===== src/rtl/grf_sb.sv =====
// General-register file with a per-register pending-write scoreboard.
// Decode reads and reserves destinations; write-back retires them; flush drops all reservations.
module grf_sb #(
  parameter int unsigned DATA_W   = 32,
  parameter int unsigned ADDR_W   = 5,
  parameter int unsigned NUM_RD   = 2,
  parameter int unsigned PEND_W   = 2,
  parameter bit          ZERO_REG = 1'b1,
  parameter bit          BYPASS   = 1'b1
) (
  input  logic                     clk,
  input  logic                     reset,
  input  logic [NUM_RD*ADDR_W-1:0] raddr,
  output logic [NUM_RD*DATA_W-1:0] rdata,
  output logic [NUM_RD-1:0]        rbusy,
  input  logic                     we,
  input  logic [ADDR_W-1:0]        waddr,
  input  logic [DATA_W-1:0]        wdata,
  input  logic                     rsv_en,
  input  logic [ADDR_W-1:0]        rsv_addr,
  output logic                     rsv_ok,
  input  logic                     flush,
  output logic                     wr_orphan
);

  localparam int unsigned       DEPTH    = 2 ** ADDR_W;
  localparam logic [PEND_W-1:0] PEND_MAX = '1;
  localparam logic [PEND_W-1:0] PEND_ONE = PEND_W'(1);

  logic [DATA_W-1:0] regs_q [DEPTH];
  logic [DATA_W-1:0] regs_d [DEPTH];
  logic [PEND_W-1:0] pend_q [DEPTH];
  logic [PEND_W-1:0] pend_d [DEPTH];
  logic              orphan_q, orphan_d;

  logic wr_zero, rsv_zero, wr_valid, rsv_inc;

  assign wr_zero  = ZERO_REG && (waddr == '0);
  assign rsv_zero = ZERO_REG && (rsv_addr == '0);
  assign wr_valid = we && !wr_zero;

  // Reservation accepted unless saturated; a same-address retire frees a slot this cycle.
  always_comb begin
    rsv_ok = 1'b0;
    if (rsv_en) begin
      if (rsv_zero) begin
        rsv_ok = 1'b1;
      end else begin
        rsv_ok = (pend_q[rsv_addr] != PEND_MAX) || (we && (waddr == rsv_addr));
      end
    end
  end

  assign rsv_inc = rsv_ok && !rsv_zero;

  // Next-state for data, pending counters and the orphan flag.
  always_comb begin
    regs_d   = regs_q;
    pend_d   = pend_q;
    orphan_d = 1'b0;
    if (wr_valid) begin
      regs_d[waddr] = wdata;
      orphan_d      = (pend_q[waddr] == '0);
    end
    if (!(rsv_inc && wr_valid && (rsv_addr == waddr))) begin
      if (rsv_inc) begin
        pend_d[rsv_addr] = pend_q[rsv_addr] + PEND_ONE;
      end
      if (wr_valid && (pend_q[waddr] != '0)) begin
        pend_d[waddr] = pend_q[waddr] - PEND_ONE;
      end
    end
    if (flush) begin
      for (int a = 0; a < DEPTH; a++) begin
        pend_d[a] = '0;
      end
    end
  end

  always_ff @(posedge clk or negedge reset) begin
    if (!reset) begin
      for (int a = 0; a < DEPTH; a++) begin
        regs_q[a] <= '0;
        pend_q[a] <= '0;
      end
      orphan_q <= 1'b0;
    end else begin
      regs_q   <= regs_d;
      pend_q   <= pend_d;
      orphan_q <= orphan_d;
    end
  end

  assign wr_orphan = orphan_q;

  // Read ports: register-0 override, then optional write bypass, then storage.
  for (genvar i = 0; i < NUM_RD; i++) begin : g_rd
    logic [ADDR_W-1:0] ra;
    logic              zero_hit, byp_hit, last_wr;
    logic [DATA_W-1:0] rd;
    logic              busy;

    assign ra       = raddr[i*ADDR_W +: ADDR_W];
    assign zero_hit = ZERO_REG && (ra == '0);
    assign byp_hit  = BYPASS && reset && we && (waddr == ra);
    assign last_wr  = byp_hit && (pend_q[ra] == PEND_ONE);

    assign rd   = zero_hit ? '0 : (byp_hit ? wdata : regs_q[ra]);
    assign busy = !zero_hit && !last_wr && (pend_q[ra] != '0);

    assign rdata[i*DATA_W +: DATA_W] = rd;
    assign rbusy[i]                  = busy;
  end

endmodule


===== config.mk =====
export PLATFORM = ihp-sg13g2
export DESIGN_NAME = grf_sb
export DESIGN_NICKNAME = d
export VERILOG_FILES = /design/src/rtl/grf_sb.sv
export SDC_FILE = /design/constraint.sdc
export NUM_CORES = 2
export LEC_CHECK = 0
export ABC_AREA = 1
export BUFFER_PORTS_ARGS = -buffer_cell sg13g2_buf_2
export CAP_MARGIN = 20
export CORE_MARGIN = 20
export CORE_UTILIZATION = 50
export DETAILED_ROUTE_END_ITERATION = 16
export PLACE_DENSITY_LB_ADDON = 0.1
export SYNTH_ARGS = -nofsm -noshare
export SYNTH_HDL_FRONTEND = slang
export SYNTH_SLANG_ARGS = --single-unit

===== constraint.sdc =====
create_clock -name clk -period 4.95 [get_ports clk]
set_clock_uncertainty 0.1 [all_clocks]
set_input_delay 0.495 -clock clk [delete_from_list [all_inputs] [get_ports clk]]
set_output_delay 0.495 -clock clk [all_outputs]
set_load 0.02 [all_outputs]

==> results.sh <==
export IMPL_ys_seq_elements=1057
export IMPL_cts_tree="built"
export IMPL_avgSynthCellArea_um2=13.8
export IMPL_whs_ns=0.104
export IMPL_drc_errors=0
export IMPL_final_cells=8968
export IMPL_syn_area_um2=115000
export IMPL_dp_cells=8779
export IMPL_design_core_area_um2=226000
export IMPL_placed_area_um2=117000
export IMPL_n_antenna_cell=0
export IMPL_cp_cell_sequence="buf_2, nor2_1, buf_1, buf_1, buf_1, buf_1, buf_1, buf_1, a221oi_1, nand2_1, a21o_1, nand3b_1, a21oi_1, buf_2"
export IMPL_globalRoute_busiestLayer="Metal2"
export IMPL_clk_path_buf_depth=4
export IMPL_register_area_um2=51800
export IMPL_post_cts_setup_buffer_count=0
export IMPL_timing_fmax_mhz=252
export IMPL_cts_resized=0
export IMPL_grtUsagemetal4=0.0163
export IMPL_max_stage_delay_ns=0.48
export IMPL_required_ns=4.36
export IMPL_hpwl_um=282000
export IMPL_nFillCells=12900
export IMPL_placementRows=125
export IMPL_dr_first_iter_drc_count=6425
export IMPL_num_vias=66900
export IMPL_cp_max_fo=8
export IMPL_path_buf_inv=8
export IMPL_root_buffer="buf_16"
export IMPL_rsz0062_at_grt="no"
export IMPL_clock_latency_ns=0.43
export IMPL_fanout_violations=1
export IMPL_htree_levels=5
export IMPL_taps=0
export IMPL_pwr_density_cell_nw_per_um2=204
export IMPL_critPathKind="primary input to output port"
export IMPL_slowest_stage="nor2_1"
export IMPL_path_clk_slew_ns=0.02
export IMPL_finish_utilization=0.555
export IMPL_relSlewSlack=0.661
export IMPL_grt_pass1_wl_um=519000
export IMPL_die_w_um=519
export IMPL_io_buffer_count=124
export IMPL_multi_input_area_um2=51900
export IMPL_critPathArrivalTime_ns=3.37
export IMPL_worstMarginPinSlew_ns=0.850
export IMPL_hold_viol_final=0
export IMPL_avgRoutedWirePerCell_um=41.0
export IMPL_viasPerCell=7.46
export IMPL_io_pins=125
export IMPL_finalInstanceArea_um2=125000
export IMPL_layout_drive_gt1_share=0.0531
export IMPL_violations="max-fanout violations"
export IMPL_cts_buffers=182
export IMPL_setup_viol=0
export IMPL_gp_congestion=0.548
export IMPL_area_growth_pct=9.56
export IMPL_grt_pass1_vias=62500
export IMPL_antenna_left=0
export IMPL_first_pass_iters=5
export IMPL_nets=9020
export IMPL_tns_ns=0
export IMPL_mostFrequentLayoutCell="nand2_1"
export IMPL_min_period_over_period=0.802
export IMPL_drv_cap=0
export IMPL_grt_start_max_net_pins=17
export IMPL_dieArea_um2=269000
export IMPL_crit_top_cell="buf_1"
export IMPL_worstSetupEndpointType="output port"
export IMPL_use_metal3=0.294
export IMPL_crit_family="buffers and inverters"
export IMPL_critPathLaunchType="primary input"
export IMPL_die_h_um=519
export IMPL_initial_core_util=0.507
export IMPL_grt_ovfl_total=0
export IMPL_yosys_warnings=1
export IMPL_hp_class="primary input to register"
export IMPL_report_final_slew_viol_count=0
export IMPL_final_cell_mix="nand2_1, o21ai_1, buf_1"
export IMPL_pre_cts_ws_ns=1.10
export IMPL_use_metal2=0.373
export IMPL_antenna_found_initial=1
export IMPL_synth_cell_type_count=37
export IMPL_routed_wl_um=367000
export IMPL_p_leak_nw=6910
export IMPL_cts_hold_fix_buffers=0
export IMPL_layout_setup_ws_ns=0.982
export IMPL_grt_total_usage=0.169
export IMPL_synthFlopType="dfrbpq_1"
export IMPL_power_total_mw=25.6
export IMPL_syn_nets=8337
export IMPL_fin_crit_ns=3.97
export IMPL_netlist_instances=8280
export IMPL_clock_sinks=1057
export IMPL_outcome="complete, but fails checks"
export IMPL_yosysSeqAreaShare=0.452
export IMPL_vdd_drop_max_v=0.0104
[worst paths after layout]
check                            start          end  slack (ns)  cells past startpoint
max                           raddr[7]    rdata[32]        0.98                     14
min in group asynchronous        reset  regs_q[405]        0.36                      1
max reg2reg                 pend_q[12]   pend_q[14]        1.96                     20
min                              flush   pend_q[63]        0.10                      2
max in group asynchronous        reset  regs_q[164]        2.13                     10
min reg2reg                regs_q[167]  regs_q[167]        0.19                      2
[final cells by class]
type                       count  area share
clock inverter                 1   0.0000434
clock buffer                 188      0.0680
sequential                  1057       0.413
multi-input combinational   5832       0.414
timing repair buffer        1391      0.0827
inverter                     499      0.0228
[cell families after synthesis]
family	Yosys count	synth area share
compound gates	2912	0.244
simple gates	2870	0.202
buf+inv	1391	0.0945
flops	1057	0.452
mux	42	0.00666
xor+xnor	8	0.00101
[flip-flops by register name, indices dropped and copies added (netlist names)]
name / flops
regs_q: 992
wr_orphan: 1
pend_q: 64
[worst register-to-register path: cells and delay by family (launching register included)]
kind            cells  stage delay [ns]
compound gates      1             0.05
buf+inv             7             1.21
flops               1             0.26
simple gates       12             1.24
[per-layer routing]
layer | wire (um) | vias to the layer above | part of all wire
Metal2 | 156000 | 32200 | 0.42
Metal4 | 34300 | 177 | 0.093
Metal1 | - | 30400 | -
Metal5 | 2070 | - | 0.0056
Metal3 | 175000 | 4104 | 0.48
[cell usage after synthesis, types with 72 or more instances]
cell type | instances | area, um^2
nand2b_1 | 162 | 1470
a221oi_1 | 127 | 1840
buf_2 | 246 | 2230
nand4_1 | 72 | 784
nand2_1 | 1727 | 12500
a22oi_1 | 271 | 2940
nand3_1 | 465 | 4220
inv_1 | 464 | 2530
a21o_1 | 73 | 927
dfrbpq_1 | 1057 | 51800
nor2_1 | 198 | 1440
buf_1 | 589 | 4270
a21oi_1 | 743 | 6740
o21ai_1 | 1689 | 15300
[power by group]
group | internal (mW) | switching [mW] | total, mW
logic | 1.05 | 1.89 | 2.94
registers | 13.5 | 0.769 | 14.3
clock network | 5.53 | 2.86 | 8.39
total | 20.1 | 5.52 | 25.6
Power figures use the tool's default switching activity.
